## src/rtl/ps_acp_rd_master.sv

```systemverilog
// AXI3 read master for the PS ACP port: splits a (address, beat count) command into
// 4 KB-safe INCR bursts and streams the returned 64-bit data out through one register.
module ps_acp_rd_master #(
  parameter logic [3:0]  ARCACHE   = 4'b1111,
  parameter logic [4:0]  ARUSER    = 5'b00001,
  parameter int unsigned MAX_BURST = 16
) (
  input  logic        clk,
  input  logic        rst,
  input  logic        cmd_valid,
  output logic        cmd_ready,
  input  logic [31:0] cmd_addr,
  input  logic [15:0] cmd_beats,
  output logic [31:0] S_AXI_ACP_0_araddr,
  output logic [1:0]  S_AXI_ACP_0_arburst,
  output logic [3:0]  S_AXI_ACP_0_arcache,
  output logic [2:0]  S_AXI_ACP_0_arid,
  output logic [3:0]  S_AXI_ACP_0_arlen,
  output logic [1:0]  S_AXI_ACP_0_arlock,
  output logic [2:0]  S_AXI_ACP_0_arprot,
  output logic [3:0]  S_AXI_ACP_0_arqos,
  output logic [2:0]  S_AXI_ACP_0_arsize,
  output logic [4:0]  S_AXI_ACP_0_aruser,
  output logic        S_AXI_ACP_0_arvalid,
  input  logic        S_AXI_ACP_0_arready,
  input  logic [63:0] S_AXI_ACP_0_rdata,
  input  logic [2:0]  S_AXI_ACP_0_rid,
  input  logic        S_AXI_ACP_0_rlast,
  input  logic [1:0]  S_AXI_ACP_0_rresp,
  input  logic        S_AXI_ACP_0_rvalid,
  output logic        S_AXI_ACP_0_rready,
  output logic [63:0] m_data,
  output logic        m_valid,
  input  logic        m_ready,
  output logic        m_last,
  output logic        busy,
  output logic        done,
  output logic        err
);

  localparam int unsigned AW = 32;
  localparam int unsigned DW = 64;
  localparam int unsigned CW = 16;
  localparam int unsigned LW = 5;

  typedef enum logic [1:0] {S_IDLE, S_ADDR, S_DATA, S_FLUSH} state_t;

  state_t        state_q, state_d;
  logic [AW-1:0] addr_q, addr_d, araddr_q, araddr_d;
  logic [CW-1:0] rem_q, rem_d;
  logic [LW-1:0] cnt_q, cnt_d;
  logic [3:0]    arlen_q, arlen_d;
  logic          arvalid_q, arvalid_d;
  logic [DW-1:0] m_data_q, m_data_d;
  logic          m_valid_q, m_valid_d, m_last_q, m_last_d;
  logic          busy_q, busy_d, done_q, done_d, err_q, err_d;
  logic          cmd_ready_q, cmd_ready_d;

  logic [9:0]    bnd_c;
  logic [LW-1:0] len_c, burst_len_c;
  logic          rready_c;
  logic          unused_c;

  // Beats left before the next 4 KB page boundary (1..512).
  assign bnd_c = 10'((13'd4096 - {1'b0, addr_q[11:0]}) >> 3);

  // Burst length: min(remaining, MAX_BURST, beats to page boundary).
  always_comb begin
    len_c = LW'(MAX_BURST);
    if (rem_q < CW'(MAX_BURST)) len_c = LW'(rem_q);
    if (bnd_c < 10'(len_c))     len_c = LW'(bnd_c);
  end

  assign burst_len_c = {1'b0, arlen_q} + 5'd1;
  assign rready_c    = (state_q == S_DATA) && (!m_valid_q || m_ready);
  assign unused_c    = ^S_AXI_ACP_0_rid;

  always_ff @(posedge clk or negedge rst) begin
    if (!rst) begin
      state_q     <= S_IDLE;
      addr_q      <= '0;
      rem_q       <= '0;
      cnt_q       <= '0;
      araddr_q    <= '0;
      arlen_q     <= '0;
      arvalid_q   <= 1'b0;
      m_data_q    <= '0;
      m_valid_q   <= 1'b0;
      m_last_q    <= 1'b0;
      busy_q      <= 1'b0;
      done_q      <= 1'b0;
      err_q       <= 1'b0;
      cmd_ready_q <= 1'b0;
    end else begin
      state_q     <= state_d;
      addr_q      <= addr_d;
      rem_q       <= rem_d;
      cnt_q       <= cnt_d;
      araddr_q    <= araddr_d;
      arlen_q     <= arlen_d;
      arvalid_q   <= arvalid_d;
      m_data_q    <= m_data_d;
      m_valid_q   <= m_valid_d;
      m_last_q    <= m_last_d;
      busy_q      <= busy_d;
      done_q      <= done_d;
      err_q       <= err_d;
      cmd_ready_q <= cmd_ready_d;
    end
  end

  always_comb begin
    state_d     = state_q;
    addr_d      = addr_q;
    rem_d       = rem_q;
    cnt_d       = cnt_q;
    araddr_d    = araddr_q;
    arlen_d     = arlen_q;
    arvalid_d   = arvalid_q;
    m_data_d    = m_data_q;
    m_valid_d   = m_valid_q;
    m_last_d    = m_last_q;
    busy_d      = busy_q;
    done_d      = 1'b0;
    err_d       = err_q;
    cmd_ready_d = 1'b0;

    // Downstream unload; a load in DATA below overrides it.
    if (m_valid_q && m_ready) begin
      m_valid_d = 1'b0;
      m_last_d  = 1'b0;
    end

    case (state_q)
      S_IDLE: begin
        cmd_ready_d = 1'b1;
        if (cmd_valid && cmd_ready_q) begin
          cmd_ready_d = 1'b0;
          addr_d      = {cmd_addr[31:3], 3'b000};
          rem_d       = cmd_beats;
          err_d       = 1'b0;
          if (cmd_beats == '0) begin
            done_d = 1'b1;
            busy_d = 1'b0;
          end else begin
            busy_d  = 1'b1;
            state_d = S_ADDR;
          end
        end
      end
      S_ADDR: begin
        if (!arvalid_q) begin
          arvalid_d = 1'b1;
          araddr_d  = addr_q;
          arlen_d   = 4'(len_c - 5'd1);
        end else if (S_AXI_ACP_0_arready) begin
          arvalid_d = 1'b0;
          addr_d    = addr_q + {24'b0, burst_len_c, 3'b000};
          rem_d     = rem_q - CW'(burst_len_c);
          cnt_d     = burst_len_c;
          state_d   = S_DATA;
        end
      end
      S_DATA: begin
        if (S_AXI_ACP_0_rvalid && rready_c) begin
          m_data_d  = S_AXI_ACP_0_rdata;
          m_valid_d = 1'b1;
          m_last_d  = (cnt_q == 5'd1) && (rem_q == '0);
          if ((S_AXI_ACP_0_rresp != 2'b00) || (S_AXI_ACP_0_rlast != (cnt_q == 5'd1))) err_d = 1'b1;
          cnt_d = cnt_q - 5'd1;
          // Our own beat count, not rlast, closes the burst.
          if (cnt_q == 5'd1) state_d = (rem_q != '0) ? S_ADDR : S_FLUSH;
        end
      end
      S_FLUSH: begin
        if (m_valid_q && m_ready && m_last_q) begin
          done_d  = 1'b1;
          busy_d  = 1'b0;
          state_d = S_IDLE;
        end
      end
      default: state_d = S_IDLE;
    endcase
  end

  assign cmd_ready           = cmd_ready_q;
  assign S_AXI_ACP_0_araddr  = araddr_q;
  assign S_AXI_ACP_0_arlen   = arlen_q;
  assign S_AXI_ACP_0_arvalid = arvalid_q;
  assign S_AXI_ACP_0_arburst = 2'b01;
  assign S_AXI_ACP_0_arsize  = 3'b011;
  assign S_AXI_ACP_0_arid    = 3'b000;
  assign S_AXI_ACP_0_arlock  = 2'b00;
  assign S_AXI_ACP_0_arprot  = 3'b000;
  assign S_AXI_ACP_0_arqos   = 4'b0000;
  assign S_AXI_ACP_0_arcache = ARCACHE;
  assign S_AXI_ACP_0_aruser  = ARUSER;
  assign S_AXI_ACP_0_rready  = rready_c;
  assign m_data              = m_data_q;
  assign m_valid             = m_valid_q;
  assign m_last              = m_last_q;
  assign busy                = busy_q;
  assign done                = done_q;
  assign err                 = err_q;

endmodule

```

## config.mk

```make
export PLATFORM = asap7
export DESIGN_NAME = ps_acp_rd_master
export DESIGN_NICKNAME = d
export VERILOG_FILES = /design/src/rtl/ps_acp_rd_master.sv
export SDC_FILE = /design/constraint.sdc
export NUM_CORES = 1
export LEC_CHECK = 0
export ABC_AREA = 1
export BUFFER_PORTS_ARGS = -buffer_cell BUFx4_ASAP7_75t_R
export CAP_MARGIN = 20
export CELL_PAD_IN_SITES_DETAIL_PLACEMENT = 0
export CELL_PAD_IN_SITES_GLOBAL_PLACEMENT = 1
export CORE_ASPECT_RATIO = 0.7
export CORE_UTILIZATION = 39
export CORNER = BC
export DETAILED_ROUTE_END_ITERATION = 8
export GPL_ROUTABILITY_DRIVEN = 1
export GPL_TIMING_DRIVEN = 0
export PLACE_DENSITY = 0.85
export SLEW_MARGIN = 40
export SYNTH_ARGS = -nofsm -noshare
export SYNTH_HDL_FRONTEND = slang
export SYNTH_SLANG_ARGS = --single-unit
```

## constraint.sdc

```tcl
# times in ps, capacitances in fF
create_clock -name clk -period 330 [get_ports clk]
set_clock_uncertainty 5 [all_clocks]
set_input_delay 49.5 -clock clk [delete_from_list [all_inputs] [get_ports clk]]
set_output_delay 49.5 -clock clk [all_outputs]
set_load 5 [all_outputs]
```

==> results.toml, run 1 <==
[status]
status = "finished with violations"
violations = "setup timing"

[synthesis]
synth.cell_area_um2 = 134
yosysMostFrequentCell = "INVx1"
yosysSeqAreaShare_pct = 44.2
synthCells = 1008
synthTopCellsByCount = "175 x INVx1, 156 x DFFASRHQNx1, 145 x AO21x1"
synthArstFlopShare_pct = 100
ys_types = 43
yosys_warnings = 1
yosysTopAreaCellShare_pct = 44.2
yosys-top-cells-area = "DFFASRHQNx1 44%, AO21x1 9.5%, INVx1 5.7%, AND3x1 5.1%, NOR2x1 4.6%"
synth_seq_cells = 156
yosys.area.top_type = "DFFASRHQNx1"
synthFlopType = "DFFASRHQNx1"
syn_avg_cell_area_um2 = 0.133

[die]
die_w_um = 24.1
core_area_um2 = 340
num_rows = 57
fp.dieH_um = 17.5
dieArea_um2 = 422
pin_count = 258
start_util_pct = 39.4

[pwr]
seq_power_share_pct = 30.8
combPwrFrac_pct = 12.7
power.internal_uw = 1110
pwr-share-clk_pct = 56.5
ir_drop_mv = 6.83
p_leak_uw = 0.106
powerDensity_mw_per_mm2 = 8830
power.switching_uw = 475
switching_share_pct = 30.0
p_total_uw = 1590

[route]
routed-wl-m3_um = 1600
num_vias = 10700
vias_per_cell = 6.72
drtIter0Drc = 248
wl_m4_um = 378
final_antenna_net_count = 0
first_pass_iters = 4
wl_m2_um = 1370
drcViolationCount = 0
finalWirelength_um = 3590
top_layer = "M6"
wl_per_cell_um = 2.26

[clock_network]
clk_latency_ps = 61
cts_root_buffer = "BUFx8"
clk_pin_slew_ps = 12
clockBufferDepth = 2
cts_inserted_buffers = 17
cts_tree = "built"
cts_max_level = 4
clock-sinks = 156

[placed_design]
place.gp.congestion = 0.577
dp_slack_ps = -26.3
place.port_buffers = 222
hpwl_um = 2800

[global_route]
grt_usage_pct = 10.2
grt_first_pass_wirelength_um = 5370
grt_pass1_vias = 9846
grt_overflow_total = 0
grt_max_degree = 68

[final_layout]
final_nets = 1593
fillers = 1755
final_util_pct = 52.8
layout-drive-gt1-share_pct = 32.9
antenna_cells = 0
area_growth_pct = 34.2

[timing]
finalCritPeriodShare_pct = 102
max_slew_margin_pct = 58.1
finalMaxSlewViolations = 0
hold_violations = 0
timing.final.crit_period_ps = 337
setup_viol_count_final = 3
worst_slew_pin_slew_ps = 134
max_freq_ghz = 2.96
hold_slack_ps = 3.49
rsz0062_at_grt = "yes"
setup_ws_ps = -7.39

[worst_setup_path]
critPathKind = "reg2reg"
cp.arrival_ps = 377
worst-path-max-fanout = 6
cp.required_ps = 369
endpoint_kind = "register"
worstSetupStartpointType = "register"

[min_path]
hold_class = "in2reg"

[run]
maxCapViolations = 0
critical path: stages, from the launching register on:
cell and delay (ps):
DFFASRHQNx1 43, BUFx6f 18, XOR2x2 23, FAx1 16, INVx1 13, FAx1 18, INVx1 13, FAx1 23
INVx1 12, AO21x1 16, OA211x2 29, NAND2x2 14, INVx2 10, NAND2x2 11, NOR2x1 11, XOR2x2 26
AOI21x1 8, OAI21x1 10
metrics by stage:
| stage | TNS [ps] | cell area (um^2) | cells |
|---|---|---|---|
| 4_1_cts | -11.4 | 178 | 1576 |
| 3_5_place_dp | -122 | 169 | 1529 |
| 5_1_grt | -98.7 | 180 | 1590 |
| 3_3_place_gp | -80.3 | 168 | 1527 |
| 6_report | -16.7 | 180 | 1590 |
| 2_1_floorplan | -4.83 | 142 | 1191 |
layout by cell type, fill, tap and decap left out, types with 40 or more instances in the layout:
cell type,netlist,routed
OAI21x1,40,40
AND3x1,78,77
NAND2x1,63,60
TIEHIx1,1,164
DFFASRHQNx1,156,156
NOR2x1,71,70
BUFx2,73,75
AO21x1,145,145
INVx1,175,171
BUFx4,0,221
power by group through the flow:
| stage | Clock, uW | Sequential [uW] | Combinational [uW] |
|---|---|---|---|
| floorplan | 0 | 499 | 94.8 |
| global placement | 0 | 500 | 195 |
| finish | 896 | 489 | 201 |
| CTS | 903 | 489 | 201 |
| global route | 926 | 489 | 209 |
| detailed placement | 0 | 499 | 199 |
final timing paths:
kind	startpoint	endpoint	slack [ps]	cells past startpoint
max	S_AXI_ACP_0_arlen[0]	rem_q[13]	-7	17
min	cmd_addr[23]	addr_q[23]	3	3
max reg2reg	S_AXI_ACP_0_arlen[0]	rem_q[13]	-7	17
min reg2reg	addr_q[23]	addr_q[23]	34	1
max in group asynchronous	rst	rem_q[8]	230	4
min in group asynchronous	rst	m_data[63]	10	3
cell type report:
class	count	area, um^2	share of cell area [%]
Tie cell	185	8.09	4.51
Clock buffer	20	5.85	3.26
Sequential cell	156	59.1	32.9
Tap cell	114	3.32	1.85
Inverter	178	7.89	4.39
Multi-Input combinational cell	592	60.9	33.9
Timing Repair Buffer	254	26.2	14.6
Buffer	79	6.14	3.42
Clock inverter	12	2.08	1.16
layer usage:
layer	vias up	track usage, %
M7	-	0
M6	0	0
M3	766	18.6
M1	3950	-
M4	257	3.19
M2	5714	24.8
M5	4	4.01
registers in the layout (all words and copies together), names as in the netlist, 2 cells and up:
name,cells
rem_q,16
cnt_q,5
m_data,64
addr_q,29
S_AXI_ACP_0_araddr,29
state_q,2
S_AXI_ACP_0_arlen,4
timing repair:
action / 4_1_cts / 5_1_grt
gates cloned: 0 / 0
gates resized for setup: 2 / 7
hold buffers: 3 / 0
hold endpoints to repair: 48 / 0
setup buffers: 12 / 16
pin swaps: 8 / 16
setup endpoints to repair: 20 / 26
logic make-up (layout without fill, tap and decap cells):
kind of cell | Yosys count | after routing | synth area share, %
fa+ha+maj | 9 | 9 | 1.21
compound gates | 274 | 274 | 20.8
buf+inv | 258 | 543 | 10.5
xor+xnor | 20 | 20 | 2.41
other cells | 2 | 185 | 0.0654
simple gates | 289 | 289 | 20.8
flops | 156 | 156 | 44.2
No activity file was read; power rests on OpenSTA's default activity.
==> inputs of run 2 (changes only) <==
Settings changed: CELL_PAD_IN_SITES_DETAIL_PLACEMENT 0 to 1, CELL_PAD_IN_SITES_GLOBAL_PLACEMENT 1 to 2, CORE_UTILIZATION 39 to 32.
==> run 2 against run 1 <==
Net effect: the flow still finishes with violations (setup timing); register-to-register slack better by 4 ps; clock power rose by 2.7%; global-route usage shrank 0.87 points; worst hold slack better by 0.13 ps; largest power group unchanged; non-clock buffer count rose by 2; combinational power barely moved; die area up 20%; core utilization is 9.5 points lower; flip-flop and latch count stayed put; first-iteration DRC count decreased by 13%; largest cell class unchanged; sequential share of layout area decreased by 0.059 points; via count is 1.3% higher.
==> results.toml, run 2 (same netlist as run 1, synthesis figures left out) <==
[pwr]
p_leak_uw = 0.107
ir_drop_mv = 4.28
powerDensity_mw_per_mm2 = 8960

[route]
vias_per_cell = 6.75
finalWirelength_um = 3920
drtIter0Drc = 215
wl_m4_um = 325
routed-wl-m3_um = 1790
num_vias = 10800
final_antenna_net_count = 0
wl_m2_um = 1520
first_pass_iters = 4
wl_per_cell_um = 2.44
drcViolationCount = 0

[worst_setup_path]
r2r-end = "rem_q[13]"
endpoint_kind = "register"
timing.rr.start = "S_AXI_ACP_0_arlen[0]"
worstSetupStartpointType = "register"
cp.arrival_ps = 373
reg2reg_depth = 17
critPathKind = "reg2reg"
reg2reg_slack_ps = -4
cp.required_ps = 369
worst-path-max-fanout = 6
crit_start = "S_AXI_ACP_0_arlen[0]"

[run]
maxCapViolations = 0

[status]
status = "finished with violations"
violations = "setup timing"

[timing]
finalMaxSlewViolations = 0
hold_slack_ps = 3.62
max_freq_ghz = 3.00
setup_viol_count_final = 3
max_slew_margin_pct = 45.7
finalCritPeriodShare_pct = 101
rsz0062_at_grt = "yes"
setup_ws_ps = -3.58
timing.final.crit_period_ps = 334
worst_slew_pin_slew_ps = 174
hold_violations = 0

[min_path]
hp-start = "cmd_addr[16]"
min_to = "addr_q[16]"
hold_class = "in2reg"
whs_path_depth = 3

[final_layout]
area_growth_pct = 34.4
largest_reg_flops = 64
fillers = 2683
layout_common_cells = "221 x BUFx4, 172 x INVx1, 164 x TIEHIx1"
final_nets = 1595
regArea_um2 = 59.1
finalNonFillerCells = 1604
multiInputGateArea_um2 = 61.2
antenna_cells = 0
layout-drive-gt1-share_pct = 33.3
final_util_pct = 43.3
mostFrequentLayoutCell = "BUFx4"

[placed_design]
hpwl_um = 3020
dpl.cell_count = 1541
place.gp.congestion = 0.568
place.port_buffers = 222

[global_route]
grt_max_degree = 64
grt_first_pass_wirelength_um = 5790
grt_overflow_total = 0
grt_pass1_vias = 10200
grt_usage_pct = 9.34

[die]
num_rows = 63
pin_count = 258
start_util_pct = 32.2
dieArea_um2 = 505
core_area_um2 = 415
fp.dieH_um = 19.1
die_w_um = 26.4

[clock_network]
cts_tree = "built"
clockBufferDepth = 2
cts_max_level = 4
cts_root_buffer = "BUFx8"
clock-sinks = 156
clk_pin_slew_ps = 11
cts_inserted_buffers = 17
clk_latency_ps = 62
==> run 2: routing by layer <==
layer  GRT usage (%)  vias to the layer above  part of all wire, %
M4              2.83                      272                  8.3
M2              21.7                     5960                   39
M6                 0                        2                    0
M3              17.3                      635                   46
M5              4.34                        2                  7.2
M1                 -                     3955                    -
M7                 0                        -                 0.15
==> run 2: report_power, final <==
| part | switching (uW) | internal, uW |
|---|---|---|
| combinational | 110 | 92.0 |
| sequential | 4.92 | 485 |
| clock | 335 | 584 |
==> run 2: worst max-delay path by stage <==
stage / slack [ps] / cells after the start / endpoint
3_3_place_gp: -26 / 16 / rem_q[13]
3_5_place_dp: -26 / 16 / rem_q[13]
2_1_floorplan: -5 / 17 / rem_q[13]
6_report: -4 / 17 / rem_q[13]
4_1_cts: -6 / 16 / rem_q[13]
5_1_grt: -17 / 17 / rem_q[13]
==> run 2: repair_timing <==
item,CTS,global route
gates cloned,0,0
resized for setup,5,14
endpoints found under the setup margin,23,27
pin swaps,12,13
hold buffers,4,1
endpoints found under the hold margin,43,1
setup buffers,11,16
==> run 2: stage by stage <==
step | power (uW) | setup TNS [ps] | setup WS (ps) | area (um^2)
floorplan | 593 | -4.83 | -4.83 | 142
global placement | 697 | -99.7 | -25.8 | 168
detailed placement | 700 | -134 | -25.5 | 169
CTS | 1620 | -12.0 | -6.01 | 178
global route | 1650 | -92.7 | -16.6 | 180
finish | 1610 | -5.15 | -3.58 | 180
==> run 2: critical path, stage by stage (launching register included) <==
cell	delay [ps]
DFFASRHQNx1	42
BUFx6f	17
XOR2x2	23
FAx1	16
INVx1	12
FAx1	17
INVx1	13
FAx1	21
INVx1	12
AO21x1	16
OA211x2	29
NAND2x2	14
INVx2	8
NAND2x1	12
NOR2x1	12
XOR2x2	27
AOI21x1	8
OAI21x1	10
==> run 2: area by class of cell <==
class	instances	share of cell area (%)
buffer	80	3.47
clock buffer	25	3.71
clock inverter	7	0.340
inverter	178	4.38
multi-input combinational	592	34.0
sequential	156	32.9
tap	126	2.04
tie	185	4.50
timing repair buffer	255	14.6
